$ cat src/rtl/mem_arb_pkg.sv
// Shared types for the memory arbiter: FSM states, requester ids, return-pipe entry.
// Also holds the block-offset width helper used to slice beat addresses.
package mem_arb_pkg;

    typedef enum logic [1:0] {
        IDLE,
        RD,
        WR
    } arb_state_t;

    typedef enum logic {
        REQ_I,
        REQ_D
    } req_t;

    typedef struct packed {
        logic vld;
        logic last;
        req_t owner;
    } rsp_t;

    // Byte-offset bits of one cache block: word-index bits plus the 2 byte bits.
    function automatic int off_w(input int burst_len);
        return $clog2(burst_len) + 2;
    endfunction

endpackage

$ cat src/rtl/mem_arb_rsp_pipe.sv
// Purpose: tracks in-flight memory reads so each return is tagged with owner and last flag.
// Latency: MEM_LAT cycles from entry to exit; one entry per cycle.
// Backpressure: none; memory returns cannot be stalled, clr discards everything in flight.
module mem_arb_rsp_pipe
    import mem_arb_pkg::*;
#(
    parameter int MEM_LAT = 2
) (
    input  logic clk,
    input  logic clr,
    input  rsp_t in_rsp,
    output rsp_t out_rsp
);

    rsp_t stage [MEM_LAT];

    always_ff @(posedge clk) begin
        if (clr) begin
            for (int i = 0; i < MEM_LAT; i++) begin
                stage[i] <= '0;
            end
        end else begin
            stage[0] <= in_rsp;
            for (int i = 1; i < MEM_LAT; i++) begin
                stage[i] <= stage[i-1];
            end
        end
    end

    assign out_rsp = stage[MEM_LAT-1];

endmodule

$ cat src/rtl/mem_arbiter.sv
// Purpose: shares one fixed-latency memory between I-cache refills and D-cache read/write bursts.
// Latency: grant and beat 0 one cycle after req is seen in IDLE; read data MEM_LAT after each issue.
// Backpressure: requests wait in IDLE only; a granted burst always runs to completion.
// Optional feature: define MEM_ARB_RR_EN for round-robin tie-breaking (default: D side wins ties).
module mem_arbiter
    import mem_arb_pkg::*;
#(
    parameter int ADDR_W    = 32,
    parameter int DATA_W    = 32,
    parameter int BURST_LEN = 4,
    parameter int MEM_LAT   = 2
) (
    input  logic              clk,
    input  logic              rst_n,
    input  logic              i_req,
    input  logic [ADDR_W-1:0] i_addr,
    output logic              i_gnt,
    output logic              i_rvalid,
    output logic [DATA_W-1:0] i_rdata,
    output logic              i_last,
    input  logic              d_req,
    input  logic              d_we,
    input  logic [ADDR_W-1:0] d_addr,
    input  logic [DATA_W-1:0] d_wdata,
    output logic              d_gnt,
    output logic              d_wready,
    output logic              d_rvalid,
    output logic [DATA_W-1:0] d_rdata,
    output logic              d_last,
    output logic              mem_en,
    output logic              mem_we,
    output logic [ADDR_W-1:0] mem_addr,
    output logic [DATA_W-1:0] mem_wdata,
    input  logic [DATA_W-1:0] mem_rdata
);

    localparam int OFF = off_w(BURST_LEN);
    localparam int BW  = OFF - 2;
    localparam logic [BW-1:0] LAST_BEAT = BW'(BURST_LEN - 1);

    arb_state_t          state;
    req_t                cur_owner;
    logic [ADDR_W-OFF-1:0] base;
    logic [BW-1:0]       beat;
    logic                issue;
    logic                we_q;
    logic                i_gnt_q;
    logic                d_gnt_q;
    logic                pick_d;
    rsp_t                pipe_in;
    rsp_t                pipe_out;
    logic                unused_addr_bits;

    assign unused_addr_bits = ^{i_addr[OFF-1:0], d_addr[OFF-1:0]};

`ifdef MEM_ARB_RR_EN
    req_t last_srv;

    // On a tie the side that was not served most recently wins.
    always_comb begin
        pick_d = d_req & (~i_req | (last_srv == REQ_I));
    end

    always_ff @(posedge clk) begin
        if (!rst_n) begin
            last_srv <= REQ_I;
        end else if (state == IDLE && (i_req || d_req)) begin
            last_srv <= pick_d ? REQ_D : REQ_I;
        end
    end
`else
    always_comb begin
        pick_d = d_req;
    end
`endif

    always_ff @(posedge clk) begin
        if (!rst_n) begin
            state     <= IDLE;
            cur_owner <= REQ_I;
            base      <= '0;
            beat      <= '0;
            issue     <= 1'b0;
            we_q      <= 1'b0;
            i_gnt_q   <= 1'b0;
            d_gnt_q   <= 1'b0;
        end else begin
            unique case (state)
                IDLE: begin
                    if (i_req || d_req) begin
                        cur_owner <= pick_d ? REQ_D : REQ_I;
                        base      <= pick_d ? d_addr[ADDR_W-1:OFF] : i_addr[ADDR_W-1:OFF];
                        beat      <= '0;
                        issue     <= 1'b1;
                        we_q      <= pick_d & d_we;
                        state     <= (pick_d && d_we) ? WR : RD;
                        i_gnt_q   <= ~pick_d;
                        d_gnt_q   <= pick_d;
                    end
                end
                RD: begin
                    if (issue) begin
                        beat <= beat + BW'(1);
                        if (beat == LAST_BEAT) begin
                            issue <= 1'b0;
                        end
                    end
                    // Grant is held until the final return has been delivered.
                    if (pipe_out.vld && pipe_out.last) begin
                        state   <= IDLE;
                        i_gnt_q <= 1'b0;
                        d_gnt_q <= 1'b0;
                    end
                end
                WR: begin
                    beat <= beat + BW'(1);
                    if (beat == LAST_BEAT) begin
                        issue   <= 1'b0;
                        we_q    <= 1'b0;
                        state   <= IDLE;
                        i_gnt_q <= 1'b0;
                        d_gnt_q <= 1'b0;
                    end
                end
                default: begin
                    state <= IDLE;
                end
            endcase
        end
    end

    assign pipe_in = '{vld: issue & ~we_q, last: (beat == LAST_BEAT), owner: cur_owner};

    mem_arb_rsp_pipe #(
        .MEM_LAT (MEM_LAT)
    ) u_rsp_pipe (
        .clk     (clk),
        .clr     (!rst_n),
        .in_rsp  (pipe_in),
        .out_rsp (pipe_out)
    );

    assign mem_en    = issue;
    assign mem_we    = we_q;
    assign mem_addr  = {base, beat, 2'b00};
    assign mem_wdata = we_q ? d_wdata : '0;
    assign d_wready  = we_q;

    assign i_gnt    = i_gnt_q;
    assign d_gnt    = d_gnt_q;
    assign i_rvalid = pipe_out.vld & (pipe_out.owner == REQ_I);
    assign d_rvalid = pipe_out.vld & (pipe_out.owner == REQ_D);
    assign i_rdata  = i_rvalid ? mem_rdata : '0;
    assign d_rdata  = d_rvalid ? mem_rdata : '0;
    assign i_last   = i_rvalid & pipe_out.last;
    assign d_last   = (d_rvalid & pipe_out.last) | (we_q & (beat == LAST_BEAT));

endmodule

$ cat config.mk
export PLATFORM = asap7
export DESIGN_NAME = mem_arbiter
export DESIGN_NICKNAME = d
export VERILOG_FILES = /design/src/rtl/mem_arb_pkg.sv /design/src/rtl/mem_arb_rsp_pipe.sv /design/src/rtl/mem_arbiter.sv
export SDC_FILE = /design/constraint.sdc
export NUM_CORES = 1
export LEC_CHECK = 0
export CAP_MARGIN = 20
export CORE_AREA = 1 1 9.9 10.1
export CORNER = BC
export CTS_CLUSTER_DIAMETER = 20
export CTS_CLUSTER_SIZE = 28
export DETAILED_ROUTE_END_ITERATION = 6
export DIE_AREA = 0 0 10.9 11.1
export DONT_BUFFER_PORTS = 1
export GPL_ROUTABILITY_DRIVEN = 0
export MAX_ROUTING_LAYER = M5
export PLACE_DENSITY = 0.75
export SYNTH_ARGS = -nofsm -noshare
export SYNTH_HDL_FRONTEND = slang
export SYNTH_SLANG_ARGS = --single-unit
export TNS_END_PERCENT = 50
$ cat constraint.sdc
# times in ps, capacitances in fF
create_clock -name clk -period 153 [get_ports clk]
set_input_delay 38.25 -clock clk [delete_from_list [all_inputs] [get_ports clk]]
set_output_delay 38.25 -clock clk [all_outputs]
set_load 2 [all_outputs]
# --- Word level (Yosys, flattened, before mapping) ---
# Memories as Yosys holds them, arrays and structs flattened.
# Cells that the tools add are included.
op_classes:
  add_sub_neg: 1
  n_eq_ne: 7
  muxes: 29
  bitwise_logic: 13
  n_reduce_logical: 12
op_table:
  columns: ["operator", "n"]
  rows:
  - ["$mux W32", 3]
  - ["$mux W28", 1]
  - ["$mux W2", 6]
  - ["$pmux W2 S3", 2]
  - ["$reduce_and A3 Y1", 4]
  - ["$mux W1", 11]
  - ["$pmux W1 S3", 3]
  - ["$and A1 B1 Y1", 7]
  - ["$mux W3", 2]
  - ["$ne A2 B2 Y1 const B", 3]
  - ["$eq A2 B2 Y1 const B", 2]
  - ["$reduce_and A4 Y1", 1]
  - ["$not A1 Y1", 3]
  - ["$or A1 B1 Y1", 3]
  - ["$reduce_bool A3 Y1", 1]
  - ["$add A2 B1 Y2 const B", 1]
  - ["$eq A2 B1 Y1 const B", 1]
  - ["$logic_and A1 B1 Y1", 2]
  - ["$logic_not A2 Y1", 1]
  - ["$ne A2 B1 Y1 const B", 1]
  - ["$pmux W1 S2", 1]
  - ["$reduce_and A2 Y1", 1]
  - ["$reduce_bool A2 Y1", 1]
  - ["$logic_or A1 B1 Y1", 1]
totals:
  regBits: 37
  ram_bits: 6
  inputBits: 133
  output_inout_bits: 137
  elab_cells: 71
  memories: 1
mem_list:
  columns: ["memory", "words", "width", "read_ports", "rd_ports_with_merged_regs", "write_ports", "line", "rtl"]
  rows:
  - ["u_rsp_pipe.stage", 2, 3, 2, 0, 2, "mem_arb_rsp_pipe.sv:15", "rsp_t stage [MEM_LAT];"]

# --- Depth between registers and ports, before layout ---
# Gate-level depths: netlist of the first run.
logic_depth:
  word_depth: 4
  depth_mapped: 6

# --- Hierarchy ---
# From an unflattened synthesis of the first run, not the netlist that was laid out.
hier_totals:
  hier_cells: 394
  hier_area_um2: 43.303
by_module_without_submodules:
  columns: ["module", "instances", "cells_per_inst", "area_each_um2", "seq_area_each_um2"]
  rows:
  - ["mem_arbiter", 1, 375, 40.430, 10.789]
  - ["mem_arb_rsp_pipe", 1, 19, 2.872, 1.750]

# --- Least setup slack after synthesis of the first run ---
# No wires, ideal clock.
synth_timing:
  path_kind: "flip-flop to output port"
  from: "memory u_rsp_pipe.stage[0][3] (netlist bit)"
  to: "output d_rdata[14]"
  arrival_time_ps: 117.0
  required_ps: 114.8
  slack_ps: -2.3
  path_stages_with_launch: 5
  cell_sequence: "DFFHQNx1 > BUFx2 > NOR2x1 > BUFx2 > AND2x2"
synth_lines:
  columns: ["element", "line", "rtl"]
  rows:
  - ["from (decl)", "mem_arb_rsp_pipe.sv:15", null]
  - ["to (decl)", "mem_arbiter.sv:28", "output logic [DATA_W-1:0] d_rdata,"]

==> metrics, run 1 <==
#FFs+latches synth 43; Total Neg Setup Slack -3379 ps; Pwr Density about 25000 nW/µm²; Layout Skew between 4 and 5 ps; combinational share of power 0.326; worst path required time 115 ps; final core occ 0.647; Lkg Pwr between 0.03 and 0.04 µW; number of global-route vias before repair approximately 3300; Setup CP Type register to primary output; Fillers a little under 400; P&R area growth vs syn 20.0%; dpl cells between 400 and 500; DPL Wire Length roughly 810 µm; Max Slew Vio Count 0; CTS clk-pin slew, worst paths between 20 and 30 ps; Mapped Area about 43 µm²; Max Clock Freq about 5300 MHz; Port Buffer Count 0; first-pass GRT wire length between 1500 and 2000 µm; total track usage 0.134; worst slew pin tran between 40 and 50 ps; Flop pwr share 0.423; Die X around 11 µm; TritonCTS Buffers 5; CTS root buffer BUFx2; hold_ws 0.853 ps; fin cells 460; Final setup violation count ~110; worst path arrival time around 150 ps; sequential cell area ~13 µm²; Hold WC Path Type input port to register; Setup crit start kind register; VDD IR-drop max approximately 7100 µV; Vias 3289; commonest non-fill, non-tap cell in the layout AND2x2; nets@finish 526; Routed WL ~1100 µm; # DRC 0; I/O pin total 270; CTS sink cnt 43; Worst slew margin 0.874; area of the multi-input gates roughly 29 µm²; Ys Warns 1; status finished, violations left; DRT iter0 DRCs 72; switch share 0.303; CP Max Fanout 6; unique cell type count in the Yosys netlist 31; Clk pwr share 0.252; Die Y approximately 11 µm; Tmin final 190 ps; TritonCTS clock tree built; P_int ~900 µW; ANT nets after route 0; CP delay by family, top buffers and inverters; clock tree buffer depth 2; Clk Latency, worst-skew pair 40 ps; Initial Util 0.539; RSZ-0062 raised after global routing yes; Post-Syn Instances 386; commonest cells after routing, fill and taps aside AND2x2, DFFHQNx1, INVx1; vias per cell approximately 7.2; grt ovf 0; post-synthesis sequential area ratio 0.295; htree depth 2; Buf/Inv on CP 3; DIE AREA ~120 µm²; largest net degree at the start of global routing 36; Final period util 1.24; CORE AREA between 70 and 80 µm²; share of cells above drive strength 1 0.574; CP peak stage delay 42 ps; critical path capture point type primary output; max cap viols 0; drt pass-1 iters 4; final worst slack -37.3 ps; crit path cell chain BUFx3 -> INVx5 -> BUFx6f -> AND3x4; switching power approximately 400 µW; Hold Vio Cnt, Final 0; drt wl/cell 2.34 µm; Tot Pwr about 1300 µW; failing checks setup timing; highest-delay cell along the critical path DFFHQNx1; Ant. Diodes 0; Synth Area per Inst 0.110 µm²; row count 33
[what timing repair did]
item / 4_1_cts / 5_1_grt
endpoints found under the hold margin: 3 / 0
setup buffers: 4 / 0
hold buffers: 1 / 0
gates resized for setup: 63 / 7
gates cloned: 7 / 0
pin swaps: 3 / 1
setup endpoints to repair: 103 / 110
[routing by layer]
layer	share of wire	GRT usage	routed length, µm
M5	0.10	0.0546	110
M7	0	-	0
M4	0.12	0.0512	131
M6	0	-	0
M3	0.39	0.178	422
M2	0.38	0.226	410
[flip-flops by register name (all words and copies together) (netlist names)]
name and cells:
base 28, u_rsp_pipe.stage 6, beat 2, state 2, cur_owner 1, d_gnt 1, d_wready 1, i_gnt 1
mem_en 1
[cell usage after synthesis (all sizes together)]
master  count  area, µm²
DFFHQN     43       12.5
NAND2      32       2.86
OA33        1      0.146
OR2         3      0.350
AO32        1      0.117
AOI211      1      0.175
AND3       36       3.15
XOR2        1      0.160
AND2       97       8.49
BUF        35       3.03
OR4         1      0.102
AO31        2      0.467
OA211      30       3.50
AO21       34       2.97
NOR2        8      0.758
OA21        3      0.306
OAI21       2      0.233
TIELO       1     0.0437
AOI21       3      0.350
OR5         1      0.117
AND5        1      0.117
INV        44       1.94
NAND3       1      0.160
OR3         5      0.437
[cell families after synthesis]
group	count (synthesis)	share of synthesized area
simple gates	185	0.389
buf+inv	79	0.117
compound gates	77	0.194
xor+xnor	1	0.00377
flops	43	0.295
other cells	1	0.00103
[power groups by stage]
stage          Combinational [µW]  Sequential (µW)  Clock (µW)
6_report                      419              544         324
5_1_grt                       438              548         341
4_1_cts                       420              543         328
3_5_place_dp                  388              558           0
3_3_place_gp                  383              559           0
2_1_floorplan                 368              551           0
[through the flow]
stage	cell area [µm²]	setup WS, ps
after floorplan	42.6	-0.173
after global placement	44.0	4.21
after detailed placement	44.0	2.68
after CTS	50.8	-36.8
after global routing	51.0	-43.5
final	51.0	-37.3
[layout make-up]
class                   count  share of cell area
clock buffers               8              0.0217
well taps                  66              0.0377
multi-input cells         263               0.568
flip-flops and latches     43               0.247
inverters                  44              0.0403
repair buffers             34              0.0832
tie cells                   2             0.00171
[final timing paths]
| check | startpoint | to | slack (ps) | cells past startpoint |
|---|---|---|---|---|
| setup reg to reg | u_rsp_pipe.stage[0][5] | d_gnt | -5 | 7 |
| hold reg to reg | u_rsp_pipe.stage[0][2] | u_rsp_pipe.stage[0][5] | 31 | 1 |
| hold / removal | rst_n | u_rsp_pipe.stage[0][1] | 0.9 | 1 |
| setup / recovery | u_rsp_pipe.stage[0][5] | i_rdata[1] | -37 | 4 |
Power figures use the tool's default switching activity.
==> run 2, diff against run 1 <==
- CORE_AREA: 1 1 9.9 10.1 -> 2.5 2.5 11.4 11.6
- CTS_BUF_LIST: unset -> BUFx4_ASAP7_75t_R BUFx8_ASAP7_75t_R
- DIE_AREA: 0 0 10.9 11.1 -> 0 0 13.9 14.1
==> run 2 against run 1 <==
The run still ends with setup timing unresolved. Sequential cell count unchanged. Clock skew decreased by 2.1 ps. Die area increased by 62%. Non-clock buffer count decreased by 2. Worst hold slack improved by 3.2 ps. Cell count decreased by 1.1%. Critical path depth decreased by 1. Sequential share of layout area increased by 1.7 points. Clock-buffer cell count decreased by 2. Maximum frequency increased by 0.25%. Combinational power decreased by 2%. Critical endpoint is now i_rdata[18]. Highest routed layer unchanged.
==> metrics, run 2 (synthesis gave the netlist of run 1 again) <==
status finished, violations left; failing checks setup timing; Buf/Inv on CP 2 (-1); Final period util 1.24 (-0.00309); max cap viols 0 (unchanged); WHS Endpoint i_gnt; P&R area growth vs syn 12.3%; Vias 3316 (+0.82%); vias per cell 7.29 (+1.9%); RSZ-0062 raised after global routing yes; CP peak stage delay 47 ps (+5 ps); TritonCTS clock tree built; DIE AREA 196 µm² (+62%); Final setup violation count 104 (-0.95%); Hold Crit Start d_req; worst path required time 115 ps (about the same); Port Buffer Count 0 (unchanged); CTS root buffer BUFx4; Hold Vio Cnt, Final 0 (unchanged); TritonCTS Buffers 5 (unchanged); highest-delay cell along the critical path DFFHQNx1; max reg flops 28 (unchanged); R2R setup slack 5 ps (+10 ps); grt ovf 0 (unchanged); Max Slew Vio Count 0 (unchanged); Setup CP Type register to primary output; VDD IR-drop max 6040 µV (-15%); hold_ws 4.08 ps (+3.23 ps); nets@finish 524 (-0.38%); Placement Cell Area 43.8 µm² (-0.53%); Initial Util 0.556 (+0.0168); CORE AREA 76.5 µm² (-3.0%); ANT nets after route 0 (unchanged); first-pass GRT wire length 2040 µm (+24%); largest net degree at the start of global routing 36 (unchanged); htree depth 2 (unchanged); RR Startpoint state[1]; Die Y 14.1 µm (+27%); commonest cells after routing, fill and taps aside AND2x2, DFFHQNx1, INVx1; share of cells above drive strength 1 0.519 (-0.0544); DRT iter0 DRCs 107 (+49%); total track usage 0.109 (-0.0252); drt pass-1 iters 2 (-2); Fillers 430 (+9.4%); Worst Reg-to-Reg Cells 4 (-3); crit path cell chain INVx2 -> BUFx6f -> AND3x2; final instance area 47.8 µm² (-6.4%); Worst slew margin 0.866 (-0.00798); Tot Pwr 1200 µW (-7.1%); CP delay by family, top flip-flops; Hold Path Stages 2 (+1); DP Worst Slack 1.03 ps (-1.65 ps); CTS sink cnt 43 (unchanged); Hold WC Path Type input port to register; CTS clk-pin slew, worst paths 19 ps (-11 ps); number of global-route vias before repair 3017 (-7.3%); dpl cells 438 (-0.45%); row count 32 (-3.0%); final worst slack -36.9 ps (+0.473 ps); Ant. Diodes 0 (unchanged); Setup crit start kind register; drt wl/cell 3.27 µm (+40%); CP Max Fanout 17 (+11); worst r2r dst beat[1]; critical path capture point type primary output; top flop regs base: 28 flops, u_rsp_pipe.stage: 6 flops; DPL Wire Length 1260 µm (+56%); Layout Skew 1.88 ps (-2.14 ps); Tmin final 190 ps (-0.473 ps); worst path arrival time 152 ps (about the same); Die X 13.9 µm (+28%); commonest non-fill, non-tap cell in the layout AND2x2; Lkg Pwr 0.0337 µW (-8.8%); Clk Latency, worst-skew pair 41 ps (about the same); # DRC 0 (unchanged); Pwr Density 25100 nW/µm² (-0.73%); Max Clock Freq 5270 MHz (+0.25%); worst slew pin tran 42.9 ps (+2.55 ps); I/O pin total 270 (unchanged); Routed WL 1490 µm (+39%); fin cells 455 (-1.1%); clock tree buffer depth 2 (unchanged); Top reg by flops base
[run 2: cell type report]
type                    instances  area [µm²]  share of cell area
multi-input cells             263        26.9               0.563
flip-flops and latches         43        12.6               0.264
repair buffers                 32        3.54              0.0742
inverters                      44        2.06              0.0430
well taps                      64        1.87              0.0391
clock buffers                   6       0.685              0.0143
tie cells                       2      0.0875             0.00183
clock inverters                 1      0.0583             0.00122
[run 2: worst max path at each step]
stage,start,to,slack (ps),depth (start not counted)
floorplan,u_rsp_pipe.stage[0][3],d_rdata[0],-0.2,4
global placement,state[1],beat[1],0.4,4
detailed placement,state[1],beat[1],1,4
CTS,u_rsp_pipe.stage[0][5],d_rdata[26],-35,3
global route,u_rsp_pipe.stage[0][5],d_rdata[26],-41,3
finish,u_rsp_pipe.stage[0][5],i_rdata[18],-37,3
[run 2: power breakdown]
part	switching [µW]	total, µW	internal [µW]
clock	132	242	110
combinational	208	409	202
sequential	42.7	545	503
[run 2: metrics by stage]
step / setup TNS [ps] / utilization
final: -3174 / 0.624
after global routing: -3692 / 0.624
after detailed placement: 0 / 0.572
after global placement: 0 / 0.572
after CTS: -3364 / 0.601
after floorplan: -3.47 / -
[run 2: layer usage]
| metal | vias to the layer above | global-route usage | routed length, µm |
|---|---|---|---|
| M3 | 347 | 0.131 | 531 |
| M5 | 0 | 0.0532 | 165 |
| M2 | 1625 | 0.147 | 454 |
| M1 | 1249 | - | - |
| M4 | 95 | 0.0915 | 338 |
| M6 | 0 | - | 0 |
| M7 | - | - | 0 |
[run 2: timing repair]
action,CTS,global route
setup endpoints to repair,104,106
pin swaps,1,0
gates resized for setup,23,25
hold buffers,1,0
hold endpoints to repair,3,0
cloned,1,3
setup buffers,1,4
==> run 3, diff against run 2 <==
- ABC_AREA: unset -> 1
- CORE_AREA: 2.5 2.5 11.4 11.6 -> 1 1 10.1 10.3
- DIE_AREA: 0 0 13.9 14.1 -> 0 0 11.1 11.3
- PLACE_DENSITY: 0.75 -> 0.74
- SETUP_SLACK_MARGIN: unset -> 5.0
==> run 3 against run 2 <==
The run still ends with setup timing unresolved. Worst hold slack improved by 3.2 ps. Via count is 3.4% lower. Clock power hardly changed. Synthesized cell count grew 0.26%. Power rose by 2.3%. Sequential share of layout area grew 0.20 points. Sequential power grew 1%. Cell count up 1.1%. Combinational power is 5% higher. Register-to-register slack improved by 3 ps. Setup slack worse by 1.9 ps.
==> metrics, run 3 <==
P_int 796 µW (-2.3%); DIE AREA 125 µm² (-36%); row count 34 (+6.3%); Post-Syn Instances 387 (+0.26%); Final setup violation count 104 (unchanged); TritonCTS clock tree built; Die Y 11.3 µm (-20%); # DRC 0 (unchanged); unique cell type count in the Yosys netlist 27 (-13%); number of global-route vias before repair 3227 (+7.0%); Initial Util 0.529 (-0.0262); commonest cells after routing, fill and taps aside AND2x2, AOI21x1, DFFHQNx1; count leader, synth AND2x2; max cap viols 0 (unchanged); Synth Area per Inst 0.114 µm² (+3.4%); TritonCTS Buffers 5 (unchanged); drt wl/cell 2.22 µm (-32%); cell taking the most area after synthesis DFFHQNx1; CTS clk-pin slew, worst paths 18 ps (about the same); Hold WC Path Type input port to register; share of the synthesized area in the top cell type 0.284 (-0.0105); synth cell count leaders AND2x2, AOI21x1, INVx1; Flop pwr share 0.451 (-0.005); max reg flops 28 (unchanged); CP peak stage delay 42 ps (-5 ps); critical path capture point type primary output; DP Worst Slack 0.397 ps (-0.633 ps); total track usage 0.120 (+0.0113); status finished, violations left; Setup CP Type register to primary output; CTS sink cnt 43 (unchanged); crit path cell chain INVx1 -> BUFx6f -> AND3x1; switching power 428 µW (+12%); DPL Wire Length 869 µm (-31%); worst path arrival time 153 ps (+2 ps); final worst slack -38.7 ps (-1.86 ps); vias per cell 6.96 (-4.5%); I/O pin total 270 (unchanged); Clk Latency, worst-skew pair 42 ps (about the same); drt pass-1 iters 2 (unchanged); CP Max Fanout 20 (+3); FFs w/ async S/R, synth 0 (unchanged); worst slew pin tran 62.7 ps (+19.8 ps); Ant. Diodes 0 (unchanged); clock tree buffer depth 2 (unchanged); CTS root buffer BUFx4; Layout Skew 2.54 ps (+0.652 ps); ys flop type DFFHQNx1; Setup crit start kind register; Max Clock Freq 5220 MHz (-0.97%); nets@finish 524 (unchanged); Pwr Density 26000 nW/µm² (+3.6%); Ys Warns 1 (unchanged); Worst slew margin 0.804 (-0.0620); share of cells above drive strength 1 0.378 (-0.142); Clk pwr share 0.200 (-0.002); largest net degree at the start of global routing 35 (-2.8%); Buf/Inv on CP 2 (unchanged); grt ovf 0 (unchanged); Routed WL 1020 µm (-31%); Max Slew Vio Count 0 (unchanged); Port Buffer Count 0 (unchanged); Synth area leaders DFFHQNx1, AND2x2, AOI21x1, AND3x1, AO21x1; highest-delay cell along the critical path DFFHQNx1; combinational share of power 0.349 (+0.007); P&R area growth vs syn 7.01%; Die X 11.1 µm (-20%); Top reg by flops base; ANT nets after route 0 (unchanged); CP delay by family, top flip-flops; Mapped Area 44.1 µm² (+3.7%); Vias 3203 (-3.4%); RSZ-0062 raised after global routing yes; commonest non-fill, non-tap cell in the layout AND2x2; Tmin final 192 ps (+1.86 ps); post-synthesis sequential area ratio 0.284 (-0.0105); top flop regs base: 28 flops, u_rsp_pipe.stage: 6 flops; DRT iter0 DRCs 24 (-78%); CORE AREA 83.3 µm² (+8.8%); Hold Vio Cnt, Final 0 (unchanged); Final period util 1.25 (+0.0122); #FFs+latches synth 43 (unchanged); VDD IR-drop max 4930 µV (-18%); htree depth 2 (unchanged); Total Neg Setup Slack -3295 ps (-121 ps); first-pass GRT wire length 1510 µm (-26%); worst path required time 115 ps (about the same); failing checks setup timing; Lkg Pwr 0.0299 µW (-11%); switch share 0.350 (+0.0304); Fillers 469 (+9.1%); final instance area 47.2 µm² (-1.2%); Placement Cell Area 44.9 µm² (+2.6%)
==> run 3: cell types whose count changed in the layout (fill, tap and decap cells not counted), moves of 7 or more <==
cell | before | now
AND3x1 | 22 | 34
AND3x4 | 11 | 0
AOI21x1 | 3 | 62
NAND2x1 | 31 | 2
NOR2x1 | 7 | 14
OA211x2 | 30 | 0
==> run 3: cell type report <==
cell class | instances | area [µm²] | share of cell area
Sequential cell | 43 | 12.5 | 0.266
Tie cell | 2 | 0.0875 | 0.00185
Timing Repair Buffer | 30 | 3.60 | 0.0763
Clock inverter | 1 | 0.0583 | 0.00124
Tap cell | 68 | 1.98 | 0.0420
Inverter | 47 | 2.19 | 0.0464
Clock buffer | 7 | 0.714 | 0.0151
Multi-Input combinational cell | 262 | 26.0 | 0.551
==> run 3: cells by family after synthesis <==
family	Yosys count	synth area share
buffers and inverters	81	0.135
xor gates and xnor gates	1	0.00364
DFF	43	0.284
other	1	0.000992
and+or+nand+nor	154	0.313
AOI/OAI and AO/OA	107	0.263
==> run 3: power by group through the flow <==
stage | Clock (µW) | Sequential (µW) | Combinational, µW
3_3_place_gp | 0 | 567 | 406
4_1_cts | 248 | 553 | 422
5_1_grt | 257 | 555 | 447
6_report | 245 | 552 | 428
3_5_place_dp | 0 | 568 | 410
2_1_floorplan | 0 | 562 | 405
==> run 3: repair_timing <==
action / CTS / global route
endpoints found under the hold margin: 4 / 0
pin swaps: 4 / 6
gates resized for setup: 17 / 7
hold buffers: 1 / 0
setup endpoints to repair: 108 / 121
setup buffers: 2 / 0
cloned: 4 / 0
==> run 3: layer usage <==
metal,global-route usage,routed length (µm)
M7,-,0
M4,0.0649,177
M3,0.164,409
M6,-,0
M2,0.173,320
M5,0.0587,113
==> run 3: metrics by stage <==
step                hold slack [ps]  instances   util  power, µW
floorplan                      32.6        388      -        967
global placement               32.9        445  0.540        973
detailed placement             33.3        445  0.540        978
CTS                            6.95        460  0.562       1220
global route                   6.59        460  0.567       1260
finish                         7.27        460  0.567       1220
==> run 3: final timing paths <==
path | depth (start not counted) | slack (ps) | from | to
worst max-delay path | 3 | -39 | u_rsp_pipe.stage[0][5] | i_rdata[3]
worst min-delay path | 2 | 7 | d_we | state[0]
worst max register to register | 7 | 8 | state[1] | mem_en
worst min register to register | 1 | 34 | u_rsp_pipe.stage[0][0] | u_rsp_pipe.stage[0][3]
